## src/rtl/half_to_pixel_pipe.sv

```systemverilog
// rtl/half_to_pixel_pipe.sv - three-stage float to unsigned fixed-point pixel converter
//
// Ports:
//   i_clk    : clock, all state on the rising edge
//   i_rst_n  : asynchronous active-low reset
//   i_valid  : input word valid
//   o_ready  : block can accept i_float this cycle
//   i_float  : sign | exponent | mantissa
//   o_valid  : result valid
//   i_ready  : downstream accepts the result this cycle
//   o_pixel  : unsigned fixed-point result with FRAC_W fraction bits
//   o_sat    : result clamped to max (overflow, inf, NaN)
//   o_neg    : negative non-zero input clamped to 0
module half_to_pixel_pipe #(
    parameter int EXP_W  = 5,
    parameter int MAN_W  = 10,
    parameter int OUT_W  = 17,
    parameter int FRAC_W = 0,
    parameter int ROUND  = 0
) (
    input  logic                   i_clk,
    input  logic                   i_rst_n,
    input  logic                   i_valid,
    output logic                   o_ready,
    input  logic [EXP_W+MAN_W:0]   i_float,
    output logic                   o_valid,
    input  logic                   i_ready,
    output logic [OUT_W-1:0]       o_pixel,
    output logic                   o_sat,
    output logic                   o_neg
);

    localparam int BIAS   = (1 << (EXP_W - 1)) - 1;
    // Left-shift distance of {1,mantissa} relative to the output LSB is exp + SH_OFS.
    localparam int SH_OFS = FRAC_W - MAN_W - BIAS;
    // Wide enough to hold the largest non-overflowing alignment plus the guard bit.
    localparam int G_W    = OUT_W + MAN_W + 3;
    localparam logic [EXP_W-1:0] EXP_ONES = '1;

    // ---------------------------------------------------------------- handshake
    logic load1, load2, load3;
    logic s1_valid, s2_valid;

    assign load3   = !o_valid  || i_ready;
    assign load2   = !s2_valid || load3;
    assign load1   = !s1_valid || load2;
    assign o_ready = load1;

    // ---------------------------------------------------------------- S1 decode
    logic             s1_sign;
    logic [EXP_W-1:0] s1_exp;
    logic [MAN_W-1:0] s1_man;
    logic             s1_zero;
    logic             s1_special;

    logic [EXP_W-1:0] in_exp;
    assign in_exp = i_float[EXP_W+MAN_W-1:MAN_W];

    always_ff @(posedge i_clk or negedge i_rst_n) begin
        if (!i_rst_n) begin
            s1_valid   <= 1'b0;
            s1_sign    <= 1'b0;
            s1_exp     <= '0;
            s1_man     <= '0;
            s1_zero    <= 1'b0;
            s1_special <= 1'b0;
        end else if (load1) begin
            s1_valid <= i_valid;
            if (i_valid) begin
                s1_sign    <= i_float[EXP_W+MAN_W];
                s1_exp     <= in_exp;
                s1_man     <= i_float[MAN_W-1:0];
                s1_zero    <= (in_exp == '0);
                s1_special <= (in_exp == EXP_ONES);
            end
        end
    end

    // ---------------------------------------------------------------- S2 align
    int             sh;
    logic [G_W-1:0] g;
    logic           ovf_c;

    always_comb begin
        sh = $signed({{(32-EXP_W){1'b0}}, s1_exp}) + SH_OFS;
        // The extra zero at the bottom becomes the guard bit after a right shift.
        g  = {{(G_W-MAN_W-2){1'b0}}, 1'b1, s1_man, 1'b0};
        if (sh >= 0) begin
            g = g << sh;
        end else begin
            g = g >> (-sh);
        end
        // MSB of the significand lands at bit MAN_W+sh; at or above OUT_W it is lost.
        ovf_c = ((sh + MAN_W) >= OUT_W) || (|g[G_W-1:OUT_W+1]);
    end

    logic             s2_sign;
    logic             s2_zero;
    logic             s2_special;
    logic             s2_ovf;
    logic [OUT_W-1:0] s2_val;
    logic             s2_guard;

    always_ff @(posedge i_clk or negedge i_rst_n) begin
        if (!i_rst_n) begin
            s2_valid   <= 1'b0;
            s2_sign    <= 1'b0;
            s2_zero    <= 1'b0;
            s2_special <= 1'b0;
            s2_ovf     <= 1'b0;
            s2_val     <= '0;
            s2_guard   <= 1'b0;
        end else if (load2) begin
            s2_valid <= s1_valid;
            if (s1_valid) begin
                s2_sign    <= s1_sign;
                s2_zero    <= s1_zero;
                s2_special <= s1_special;
                s2_ovf     <= ovf_c;
                s2_val     <= g[OUT_W:1];
                s2_guard   <= g[0];
            end
        end
    end

    // ---------------------------------------------------------------- S3 finish
    logic             rnd_bit;
    logic [OUT_W:0]   sum;
    logic             big;
    logic             nonzero;
    logic [OUT_W-1:0] pix_c;
    logic             sat_c;
    logic             neg_c;

    always_comb begin
        rnd_bit = (ROUND != 0) && s2_guard;
        sum     = {1'b0, s2_val} + {{OUT_W{1'b0}}, rnd_bit};
        big     = s2_ovf || sum[OUT_W];
        nonzero = big || (sum[OUT_W-1:0] != '0);
        pix_c   = '0;
        sat_c   = 1'b0;
        neg_c   = 1'b0;
        if (s2_special) begin
            // inf and NaN saturate regardless of sign
            pix_c = '1;
            sat_c = 1'b1;
        end else if (s2_zero) begin
            pix_c = '0;
        end else if (s2_sign) begin
            // negative zero after rounding is not reported as a clamp
            neg_c = nonzero;
        end else if (big) begin
            pix_c = '1;
            sat_c = 1'b1;
        end else begin
            pix_c = sum[OUT_W-1:0];
        end
    end

    always_ff @(posedge i_clk or negedge i_rst_n) begin
        if (!i_rst_n) begin
            o_valid <= 1'b0;
            o_pixel <= '0;
            o_sat   <= 1'b0;
            o_neg   <= 1'b0;
        end else if (load3) begin
            o_valid <= s2_valid;
            if (s2_valid) begin
                o_pixel <= pix_c;
                o_sat   <= sat_c;
                o_neg   <= neg_c;
            end
        end
    end

endmodule
```

## config.mk

```make
export PLATFORM = ihp-sg13g2
export DESIGN_NAME = half_to_pixel_pipe
export DESIGN_NICKNAME = d
export VERILOG_FILES = /design/src/rtl/half_to_pixel_pipe.sv
export SDC_FILE = /design/constraint.sdc
export NUM_CORES = 1
export LEC_CHECK = 0
export ABC_CLOCK_PERIOD_IN_PS = 1100
export BUFFER_PORTS_ARGS = -buffer_cell sg13g2_buf_2
export CAP_MARGIN = 0
export CORE_MARGIN = 25
export CORE_UTILIZATION = 45
export CTS_BUF_LIST = sg13g2_buf_4 sg13g2_buf_8
export DETAILED_ROUTE_END_ITERATION = 10
export GPL_TIMING_DRIVEN = 0
export MAX_ROUTING_LAYER = Metal4
export PLACE_DENSITY = 0.67
export SETUP_SLACK_MARGIN = 0.3
export SLEW_MARGIN = 20
export SYNTH_ARGS = -nofsm -noshare
export SYNTH_HDL_FRONTEND = slang
export SYNTH_SLANG_ARGS = --single-unit
```

## constraint.sdc

```tcl
create_clock -name i_clk -period 1.1 [get_ports i_clk]
set_input_delay 0.11 -clock i_clk [delete_from_list [all_inputs] [get_ports i_clk]]
set_output_delay 0.11 -clock i_clk [all_outputs]
set_load 0.005 [all_outputs]
```

==> results of run 1 <==
what timing repair did:
| action | in CTS | in global routing |
|---|---|---|
| endpoints found under the setup margin | 57 | 61 |
| endpoints found under the hold margin | 18 | 0 |
| pin swaps | 48 | 27 |
| setup buffers | 51 | 15 |
| hold buffers | 17 | 0 |
| resized for setup | 157 | 14 |
worst paths after layout:
kind | start | to | slack [ns]
max | s1_exp[0] | s2_val[10] | -0.19
min | i_rst_n | s1_special | 0.12
max reg2reg | s1_exp[0] | s2_val[10] | -0.19
min reg2reg | o_pixel[3] | o_pixel[3] | 0.28
max in group asynchronous | i_rst_n | s2_val[11] | 0.39
min in group i_clk | i_valid | s1_exp[1] | 0.20
synth_stat cells:
library cell and instances:
sg13g2_dfrbpq_1 60, sg13g2_nand2_1 50, sg13g2_o21ai_1 47, sg13g2_a21oi_1 38
sg13g2_mux2_1 28, sg13g2_nor2_1 21, sg13g2_buf_1 16, sg13g2_inv_1 16
sg13g2_nand3_1 14, sg13g2_nor4_1 14, sg13g2_a22oi_1 12, sg13g2_nand2b_1 11
sg13g2_a221oi_1 7, sg13g2_and2_1 7, sg13g2_nor3_1 7, sg13g2_buf_2 6
sg13g2_or2_1 6, sg13g2_buf_4 4, sg13g2_nor2b_1 4, sg13g2_a21o_1 3
sg13g2_mux4_1 3, sg13g2_buf_8 2, sg13g2_nand3b_1 2, sg13g2_nand4_1 2
sg13g2_xnor2_1 2, sg13g2_and4_1 1, sg13g2_nor2_2 1, sg13g2_or3_1 1
sg13g2_or4_1 1
flip-flops by register name (all words and copies together) (netlist names), 5 cells and up:
register  count
s1_man       10
s2_val       17
s1_exp        5
o_pixel      17
power breakdown:
| group | switching (mW) | total (mW) | internal, mW |
|---|---|---|---|
| logic | 1.01 | 2.28 | 1.27 |
| clock network | 0.680 | 1.81 | 1.13 |
| registers | 0.206 | 3.62 | 3.42 |
metrics by stage:
stage                     power, mW  instance area (sq um)  cells  utilization, %  hold slack [ns]
final                          7.72                   9710    578            73.4            0.117
after global routing           8.03                   9710    578            73.4            0.110
after CTS                      7.58                   9510    563            71.9            0.108
after detailed placement       5.05                   7080    464            53.6            0.271
after global placement         4.96                   6810    426            51.5            0.266
after floorplan                4.52                   6440    386               -            0.199
cell families after synthesis:
kind of cell | synth area share [%]
buffers and inverters | 5.85
xor gates and xnor gates | 0.468
DFF | 47.4
and+or+nand+nor | 19.5
AOI/OAI and AO/OA | 16.8
muxes | 10.0
cell type report:
| type | instances | area [sq um] |
|---|---|---|
| Fill cell | 539 | 3520 |
| Multi-Input combinational cell | 282 | 3180 |
| Sequential cell | 60 | 2950 |
| Timing Repair Buffer | 161 | 2300 |
| Buffer | 28 | 713 |
| Clock buffer | 17 | 392 |
| Inverter | 16 | 98.0 |
| Clock inverter | 14 | 76.2 |
worst register-to-register path, stage delays in order (launching register included):
cell and delay (ns):
sg13g2_dfrbpq_2 0.19, sg13g2_buf_8 0.09, sg13g2_buf_16 0.08, sg13g2_buf_16 0.07, sg13g2_buf_2 0.08, sg13g2_buf_8 0.08, sg13g2_mux4_1 0.11, sg13g2_nand3_1 0.16
sg13g2_o21ai_1 0.18, sg13g2_mux2_1 0.13
routing by layer:
metal   wire, um  vias to the layer above  track usage (%)
Metal2      8860                     1750             22.1
Metal4      1740                        0            0.826
Metal1         -                     1803                -
Metal5         0                        -                -
Metal3      6680                      272             11.5
==> impl_summary.md, run 1 <==
Outcome
The flow ran to the end, but the final reports show violations. The checks that failed: fanout limit, setup timing.

Placement
The count of buffers from port buffering is 40. The global placer's final weighted congestion is 0.618. Summed over all nets, the half-perimeter wirelength after detailed placement is 11.2 mm.

At the placement stage, the worst setup path has a slack of -0.392 ns.

Timing
The final setup slack of the worst path is -0.191 ns. The fraction of the cycle the final worst path needs is 117%. Setup repair after global routing could not meet its margin everywhere. Setup violations remaining at the end of the flow were counted as 14. For the final routed database, the setup TNS stands at -1.23 ns. The number of pins exceeding their max-slew limit in the final report came to 0.

The clock arrives with 0.00683 ns of skew. The top achievable clock speed is between 700 and 800 MHz. The max-slew headroom at the worst pin is roughly 90%. Counting I/O delays and the setup requirement, the final critical path takes 1.29 ns.

The number of max-fanout violations in the final report was 1. The slew at the pin closest to its max-slew limit is 0.253 ns. The number of endpoints with negative hold slack in the final report was 0.

Drt
The average wire per cell in the routed design is 29.9 um. The count of TritonRoute iterations in the first routing pass is 5. The total length of routed wires is 17.3 mm. Using the TritonRoute via totals, the vias-per-cell ratio works out to 6.62.

The number of nets with antenna violations after routing is 0. The routed layout has 3825 vias. The DRC violations left is 0. The detailed router finished its first iteration with 249 violations.

Pwr
Power spread over the standard cell area amounts to approximately 790 nW/um^2. The peak supply drop is 13600 uV. The analysis attributes to cell leakage a power of between 300 and 400 nW.

CTS
Buffers inserted during clock tree synthesis total 17. The tree is rooted in a sg13g2_buf_4. The clock network latency to the later pin of the worst-skew pair is 0.33 ns.

CTS built an H-tree with a depth of 4. The clock net in this run drives a total of 60 sinks. The buffer depth of the longest clock path is 2. After clock tree synthesis, the clock-pin slew on the worst setup and hold paths is around 0.040 ns. TritonCTS built the clock tree.

Yosys
The synthesized instance count is 386. For this run, the number of Yosys warnings is 1. The number of synthesized register bits is 60. The average cell area after synthesis is 16.1 sq um. In this run the biggest area consumer among cell types represents 47.4% of the synthesized area. Sequential cells were found to cover 47.4% of the synthesized design area. Synthesis produced a netlist with a net count of 406. The synthesized netlist occupies a cell area of just over 6000 sq um. After synthesis, the netlist uses 29 different library cells. After synthesis, the cell types taking the most area are sg13g2_dfrbpq_1 47%, sg13g2_mux2_1 8.2%, sg13g2_o21ai_1 6.9%. The cell taking the most area after synthesis is sg13g2_dfrbpq_1.

Final layout
The area growth from synthesis to layout is 56.4%. In the layout the commonest cells are 59 x sg13g2_buf_1, 58 x sg13g2_buf_2, 52 x sg13g2_dfrbpq_1, 47 x sg13g2_o21ai_1, 39 x sg13g2_buf_8. 0 antenna diodes ended up in the layout. The library cell used most frequently in the layout, excluding fill and tap cells, is sg13g2_buf_1. For this run, the post-layout net count is 586.

The fraction of final layout cells with drive strength greater than 1 is 33.6%.

Global route
The via count of the first global-routing pass is 3815. The first-pass GRT wire length is 26.4 mm. The total congestion overflow after global routing is 0. The number of antenna violations at the first check in global routing came to 0. Entering global routing, the biggest net connects 17 pins. Global routing used 11.5% of the available tracks across all layers.

Critical path
The worst setup path is captured at a register. The count of cell instances traversed by the critical path is 9. Data arrives at the worst endpoint at 1.50 ns. The worst setup path is launched from a register. The largest stage delay on the critical path is roughly 0.19 ns.

The slowest stage of the critical path belongs to the cell sg13g2_dfrbpq_2. The depth of the worst register-to-register path is 9. The critical path goes through buf_8, buf_16, buf_16, buf_2, buf_8, mux4_1, nand3_1, o21ai_1, mux2_1. The cell family contributing the most delay on the critical path is buffers and inverters. The classification of the worst setup path is reg2reg.

STA puts the critical path data required time at 1.31 ns. The critical path contains buffers and inverters numbering 5 combined. Along the worst path, the maximum fanout reaches 4.

Flow run
The number of maximum-capacitance constraint violations is 0.

Floorplan
The floorplan row count is 30. The effective utilization at floorplan is 46.9%. The overall die area is 28000 sq um. The die is 167 um wide. In this run the count of I/O pins placed on the die edge is 41. Across the placement rows, the number of tap cells is 0.

The core footprint is around 13000 sq um. The vertical die dimension is around 170 um.

Min path
The class of the tightest hold or removal check is in2async.
Power figures use the tool's default switching activity.
==> run 2, diff against run 1 <==
- CORE_ASPECT_RATIO: unset -> 0.75
==> run 2 against run 1 <==
Effect of this change: the run still ends with fanout limit, setup timing unresolved; total power is 1.4% higher; final cell count rose by 0.17%; critical path depth unchanged; die area grew 0.43%; largest power group unchanged; highest routed layer unchanged.
==> impl_summary.md, run 2 (synthesis results as in run 1) <==
Pwr
The power density over the cells was 807 nW/um^2 (+1.5%). The peak supply drop is 13700 uV (+0.32%). The leakage power is 332 nW (+0.90%).

CTS
The buffer depth of the longest clock path is 2 (unchanged). The clock-pin slew on the worst setup and hold paths is 0.03 ns (about the same). The clock network latency to the later pin of the worst-skew pair is 0.33 ns (about the same). The CTS tree is done. The buffer type at the clock tree root is sg13g2_buf_4. The H-tree level count is 4 (unchanged). The number of buffers added by the clock tree synthesis step is 17 (unchanged). The clock net sink count is 60 (unchanged).

Placement
The post-DP HPWL is 11.5 mm (+3.1%). The number of instances in the placed design came to 463 (-0.22%). The count of buffers from port buffering was 40 (unchanged). The global placer's final weighted congestion is 0.668 (+8.1%). The placement-stage worst setup slack was -0.402 ns (-0.00988 ns).

Critical path
The most frequent cell on the critical path is sg13g2_buf_1. The classification of the worst setup path is reg2reg. The worst path arrival time is 1.44 ns (-0.06 ns).

The critical path startpoint category is a register. The largest stage delay on the critical path is 0.25 ns (+0.06 ns). The worst endpoint required time is 1.30 ns (about the same). The peak fanout along the critical path came to 5 (+1).

Walking the worst path, the cells encountered are buf_8, buf_1, nor2_2, xnor2_1, buf_1, buf_1, nand2b_1, nand3_1, nand3_1. The library cell contributing the largest single delay on the critical path is sg13g2_xnor2_1. STA classifies the critical path endpoint as a register.

Timing
The final clock skew is 0.00281 ns (-0.00402 ns). The top achievable clock speed came to 807 MHz (+4.2%). The slew at the pin closest to its max-slew limit was 0.266 ns (+0.0132 ns).

The number of endpoints with negative hold slack in the final report was 0 (unchanged). The final count of negative-setup-slack endpoints is 14 (unchanged). The fraction of the cycle the final worst path needs is 113% (-4.7 points). Setup repair after global routing could not meet its margin everywhere. The shortest clock period the worst path allows after layout is 1.24 ns (-0.0520 ns). The number of pins exceeding their max-slew limit in the final report came to 0 (unchanged). The final setup slack of the worst path is -0.139 ns (+0.0520 ns). The number of max-fanout violations in the final report is 1 (unchanged). The max-slew headroom at the worst pin is 89.4% (-0.53 points).

Floorplan
The width of the chip is 186 um (+11%). The number of well taps is 0 (unchanged). The vertical die dimension is 152 um (-9.4%). The effective utilization at floorplan is 46.8% (-0.10 points). The overall die area is 28200 sq um (+0.43%). The I/O pin count is 41 (unchanged). The core footprint is 13300 sq um (+0.22%).

The floorplan row count is 26 (-13%).

Final layout
The final layout net count is 586 (unchanged). The area growth from synthesis to layout is 56.2%. The final core utilization came to 73.1% (-0.26 points). The fraction of final layout cells with drive strength greater than 1 is 34.0% (+0.46 points). The library cell used most frequently in the layout, excluding fill and tap cells, is sg13g2_buf_1.

The final-layout fill cell count is 530 (-1.7%). The antenna diode instance count is 0 (unchanged). The final cell count without fillers is 579 (+0.17%). In the layout the commonest cells are 62 x sg13g2_buf_1, 57 x sg13g2_buf_2, 50 x sg13g2_dfrbpq_1, 47 x sg13g2_o21ai_1, 40 x sg13g2_buf_8. In the final layout, the registers with the most flip-flops are o_pixel: 17 flops, s2_val: 17 flops, s1_man: 10 flops.

Drt
The number of design-rule violations left by the first detailed-router iteration is 424 (+70%). The DRC violations left came to 0 (unchanged). The total length of routed wires is 18.4 mm (+6.4%). The number of vias in the routed layout is 3887 (+1.6%). The count of TritonRoute iterations in the first routing pass was 5 (unchanged).

The average wire per cell in the routed design is 31.7 um (+6.2%). The number of nets with antenna violations after routing is 0 (unchanged). The via density per instance is 6.71 (+1.4%).

Global route
The via count of the first global-routing pass is 3759 (-1.5%). The maximum number of pins on one net before global-route repair is 17 (unchanged). The total congestion overflow after global routing is 0 (unchanged). The number of antenna violations at the first check in global routing was 0 (unchanged). The first-pass GRT wire length is 26.3 mm (-0.38%).

The global routing usage summed across all routing layers was 11.4% (-0.093 points).

Min path
The class of the tightest hold or removal check is in2reg.

Outcome
The flow ran to the end, but the final reports show violations. The final reports fail on fanout limit, setup timing.

Flow run
The number of maximum-capacitance constraint violations is 0 (unchanged).
==> run 2: cell types whose count changed in the layout (fill, tap and decap cells not counted), sizes merged <==
cell,previous run,this run
inv,30,31
==> run 2: power breakdown <==
group	internal [mW]	switching [mW]
Clock	1.14	0.702
Combinational	1.26	1.07
Sequential	3.42	0.232
Total	5.82	2.00
==> run 2: worst paths after layout <==
| path | start | end | slack [ns] | cells past startpoint |
|---|---|---|---|---|
| worst max-delay path | s1_exp[0] | s2_val[5] | -0.14 | 9 |
| worst min-delay path | i_ready | o_valid | 0.09 | 4 |
| worst max register to register | s1_exp[0] | s2_val[5] | -0.14 | 9 |
| worst min register to register | o_pixel[13] | o_pixel[13] | 0.28 | 2 |
| max in group asynchronous | i_rst_n | s2_val[6] | 0.46 | 4 |
| min in group asynchronous | i_rst_n | s2_valid | 0.10 | 2 |
==> run 2: cell type report <==
| class | count | area [sq um] | area share, % |
|---|---|---|---|
| Clock inverter | 15 | 81.6 | 0.842 |
| Buffer | 28 | 704 | 7.26 |
| Inverter | 16 | 94.3 | 0.973 |
| Multi-Input combinational cell | 282 | 3200 | 33.0 |
| Sequential cell | 60 | 2960 | 30.5 |
| Clock buffer | 17 | 392 | 4.04 |
| Timing Repair Buffer | 161 | 2270 | 23.4 |
==> run 2: critical path, delay by kind of cell, from the launching register on <==
kind	cells	cell delay [ns]
AND/OR/NAND/NOR	4	0.33
XOR/XNOR	1	0.25
flip-flops	1	0.18
buffers and inverters	4	0.35
==> run 2: what timing repair did <==
item	4_1_cts	5_1_grt
setup buffers	48	19
hold buffers	17	0
pin swaps	43	20
cloned	0	0
endpoints found under the setup margin	58	75
hold endpoints to repair	18	0
gates resized for setup	145	37
==> run 2: metal layers <==
layer | GRT usage [%] | wire [um] | share of wire (%)
Metal2 | 19.5 | 8460 | 46
Metal3 | 13.4 | 8090 | 44
Metal4 | 0.701 | 1840 | 10
Metal5 | - | 0 | 0
==> run 2: per-stage QoR <==
step | hold slack [ns] | instance area, sq um | setup TNS [ns] | power [mW]
after floorplan | 0.199 | 6440 | 0 | 4.52
after global placement | 0.268 | 6810 | -0.438 | 4.99
after detailed placement | 0.270 | 7080 | -6.68 | 5.08
after CTS | 0.0576 | 9260 | -0.322 | 7.51
after global routing | 0.0759 | 9700 | -1.86 | 8.11
final | 0.0850 | 9700 | -1.07 | 7.82
==> run 3, diff against run 2 <==
- SETUP_SLACK_MARGIN: 0.3 -> unset
==> run 3 against run 2 <==
Effect of this change: the run still ends with fanout limit, setup timing unresolved; clock skew rose by 0.0042 ns; worst hold slack improved by 0.013 ns; clock-buffer cell count did not move; clock power fell by 5%; core utilization fell by 6.7 points; fmax fell by 2.8%; final cell count fell by 5.9%; critical endpoint is now s2_val[6].
==> impl_summary.md, run 3 (synthesis results as in run 1) <==
Floorplan
The I/O pin count was 41 (unchanged). The vertical die dimension came to 152 um (unchanged). The number of well taps is 0 (unchanged).

The width of the chip is 186 um (unchanged). The effective utilization at floorplan is 46.8% (unchanged). The core footprint came to 13300 sq um (unchanged).

The overall die area is 28200 sq um (unchanged). The floorplan row count was 26 (unchanged).

Critical path
The total buffers and inverters traversed by the critical path is 5 (+1). Walking the worst path, the cells encountered are buf_8, buf_16, buf_16, or2_1, o21ai_1, buf_2, buf_1, o21ai_1, nand2_1, a22oi_1. The library cell contributing the largest single delay on the critical path is sg13g2_dfrbpq_2. The depth of the worst register-to-register path is 10 (+1). The critical path startpoint category is a register. The worst endpoint required time is 1.30 ns (about the same).

The classification of the worst setup path is reg2reg. The cell type group with the largest total delay on the critical path is buffers and inverters. The critical path endpoint category is a register. The largest stage delay on the critical path is 0.19 ns (-0.06 ns). The peak fanout along the critical path was 8 (+3). The endpoint of the worst register-to-register path is s2_val[6].

The critical path starts at s1_exp[0]. The worst path arrival time is 1.47 ns (+0.03 ns). The startpoint of the worst register-to-register path is s1_exp[0]. The worst-case register-to-register setup slack is -0.17 ns (-0.04 ns).

Drt
The number of vias in the routed layout is 3717 (-4.4%). The number of design-rule violations left by the first detailed-router iteration is 299 (-29%). The average wire per cell in the routed design is 32.3 um (+1.8%). The via density per instance is 6.82 (+1.6%).

The total length of routed wires is 17.6 mm (-4.2%). The number of nets with antenna violations after routing came to 0 (unchanged). The count of TritonRoute iterations in the first routing pass was 5 (unchanged). The DRC violations left is 0 (unchanged).

Final layout
The final cell count without fillers is 545 (-5.9%). The largest registers in the layout are o_pixel: 17 flops, s2_val: 17 flops, s1_man: 10 flops. From synthesis to final layout, the design area changed by 41.9%. The antenna diode instance count is 0 (unchanged). In the layout the commonest cells are 55 x sg13g2_buf_1, 55 x sg13g2_buf_2, 55 x sg13g2_dfrbpq_1, 47 x sg13g2_o21ai_1, 45 x sg13g2_nand2_1.

The final-layout fill cell count came to 595 (+12%). The cell area after layout is 8810 sq um (-9.2%). The fraction of final layout cells with drive strength greater than 1 is 29.2% (-4.8 points). The final layout net count is 563 (-3.9%).

Global route
The global routing usage on Metal3 is 12.9% (-0.50 points). The total congestion overflow after global routing is 0 (unchanged). The layer with the highest usage after global routing is Metal2. The number of antenna violations at the first check in global routing is 0 (unchanged). The global-route track usage on Metal4 is 0.998% (+0.30 points). The via count of the first global-routing pass is 3702 (-1.5%). The first-pass GRT wire length is 25.4 mm (-3.2%). The global routing usage summed across all routing layers is 11.0% (-0.41 points).

The maximum number of pins on one net before global-route repair was 17 (unchanged). The Metal2 routing resource usage after global routing is 18.5% (-1.0 points).

Outcome
The checks that failed: fanout limit, setup timing. The run finished, with violations left.

Timing
The slew at the pin closest to its max-slew limit was 0.247 ns (-0.0193 ns). The final clock skew was 0.00703 ns (+0.00422 ns). The shortest clock period the worst path allows after layout is 1.27 ns (+0.0351 ns). The final setup slack of the worst path is -0.174 ns (-0.0351 ns). Setup repair after global routing could not meet its margin everywhere.

The max-slew headroom at the worst pin was 90.1% (+0.77 points). The number of pins exceeding their max-slew limit in the final report is 0 (unchanged). The top achievable clock speed is 785 MHz (-2.8%). The final count of negative-setup-slack endpoints is 14 (unchanged).

The number of max-fanout violations in the final report is 1 (unchanged). The fraction of the cycle the final worst path needs is 116% (+3.2 points). The setup total negative slack came to -1.07 ns (-0.00367 ns). The number of endpoints with negative hold slack in the final report came to 0 (unchanged).

Pwr
The peak supply drop is 7200 uV (-47%). The leakage power is 365 nW (+9.9%). The overall power is 7.40 mW (-5.4%). The power density over the cells is 840 nW/um^2 (+4.2%).

Placement
The global placer's final weighted congestion was 0.630 (-5.7%). The post-DP HPWL is 11.2 mm (-3.0%). The count of buffers from port buffering came to 40 (unchanged).

The post-place instance area is 6840 sq um (-3.4%). The number of instances in the placed design is 463 (unchanged).

CTS
The clock network latency to the later pin of the worst-skew pair was 0.34 ns (about the same). The clock-pin slew on the worst setup and hold paths is 0.03 ns (about the same). The CTS tree is done. The buffer depth of the longest clock path is 2 (unchanged). The clock net sink count was 60 (unchanged). The H-tree level count is 4 (unchanged). The number of buffers added by the clock tree synthesis step came to 17 (unchanged).

The buffer type at the clock tree root is sg13g2_buf_4.

Flow run
The number of maximum-capacitance constraint violations came to 0 (unchanged).

Min path
In this run the worst hold path is classified as in2async.
[run 3: what timing repair did]
item                       CTS  global route
setup buffers               21            24
gates cloned                 0             0
hold buffers                18             0
pin swaps                   24            30
resized for setup           84            59
setup endpoints to repair   45            49
hold endpoints to repair    19             0
[run 3: worst max path at each step]
stage,depth (start not counted),slack (ns),to
5_1_grt,10,-0.21,s2_val[6]
2_1_floorplan,6,0.09,s2_val[8]
3_5_place_dp,9,-0.44,s2_val[2]
4_1_cts,9,-0.08,s2_val[7]
6_report,10,-0.17,s2_val[6]
3_3_place_gp,6,-0.13,s2_val[8]
[run 3: cell type report]
| type | instances | area [sq um] | share of cell area [%] |
|---|---|---|---|
| flip-flops and latches | 60 | 2950 | 33.5 |
| clock inverters | 4 | 21.8 | 0.247 |
| clock buffers | 17 | 392 | 4.45 |
| plain buffers | 27 | 481 | 5.46 |
| inverters | 16 | 98.0 | 1.11 |
| repair buffers | 139 | 1740 | 19.7 |
| multi-input cells | 282 | 3130 | 35.5 |
[run 3: worst register-to-register path, delay by kind of cell, from the launching register on]
kind | cells | stage delay (ns)
compound gates | 3 | 0.32
buf+inv | 5 | 0.44
flops | 1 | 0.19
simple gates | 2 | 0.20
[run 3: layer usage]
metal   wire [um]  vias to the layer above
Metal1          -                     1741
Metal2       7950                     1697
Metal3       7530                      279
Metal4       2130                        0
Metal5          0                        -
[run 3: power breakdown]
part / total (mW) / internal [mW] / switching [mW]
clock: 1.74 / 1.10 / 0.637
sequential: 3.63 / 3.42 / 0.216
combinational: 2.03 / 1.04 / 0.991
[run 3: per-stage QoR]
step | util [%] | hold WS [ns] | setup slack [ns]
after floorplan | - | 0.206 | 0.0878
after global placement | 49.6 | 0.271 | -0.133
after detailed placement | 51.6 | 0.274 | -0.443
after CTS | 62.1 | 0.0984 | -0.0777
after global routing | 66.4 | 0.0788 | -0.208
final | 66.4 | 0.0976 | -0.174
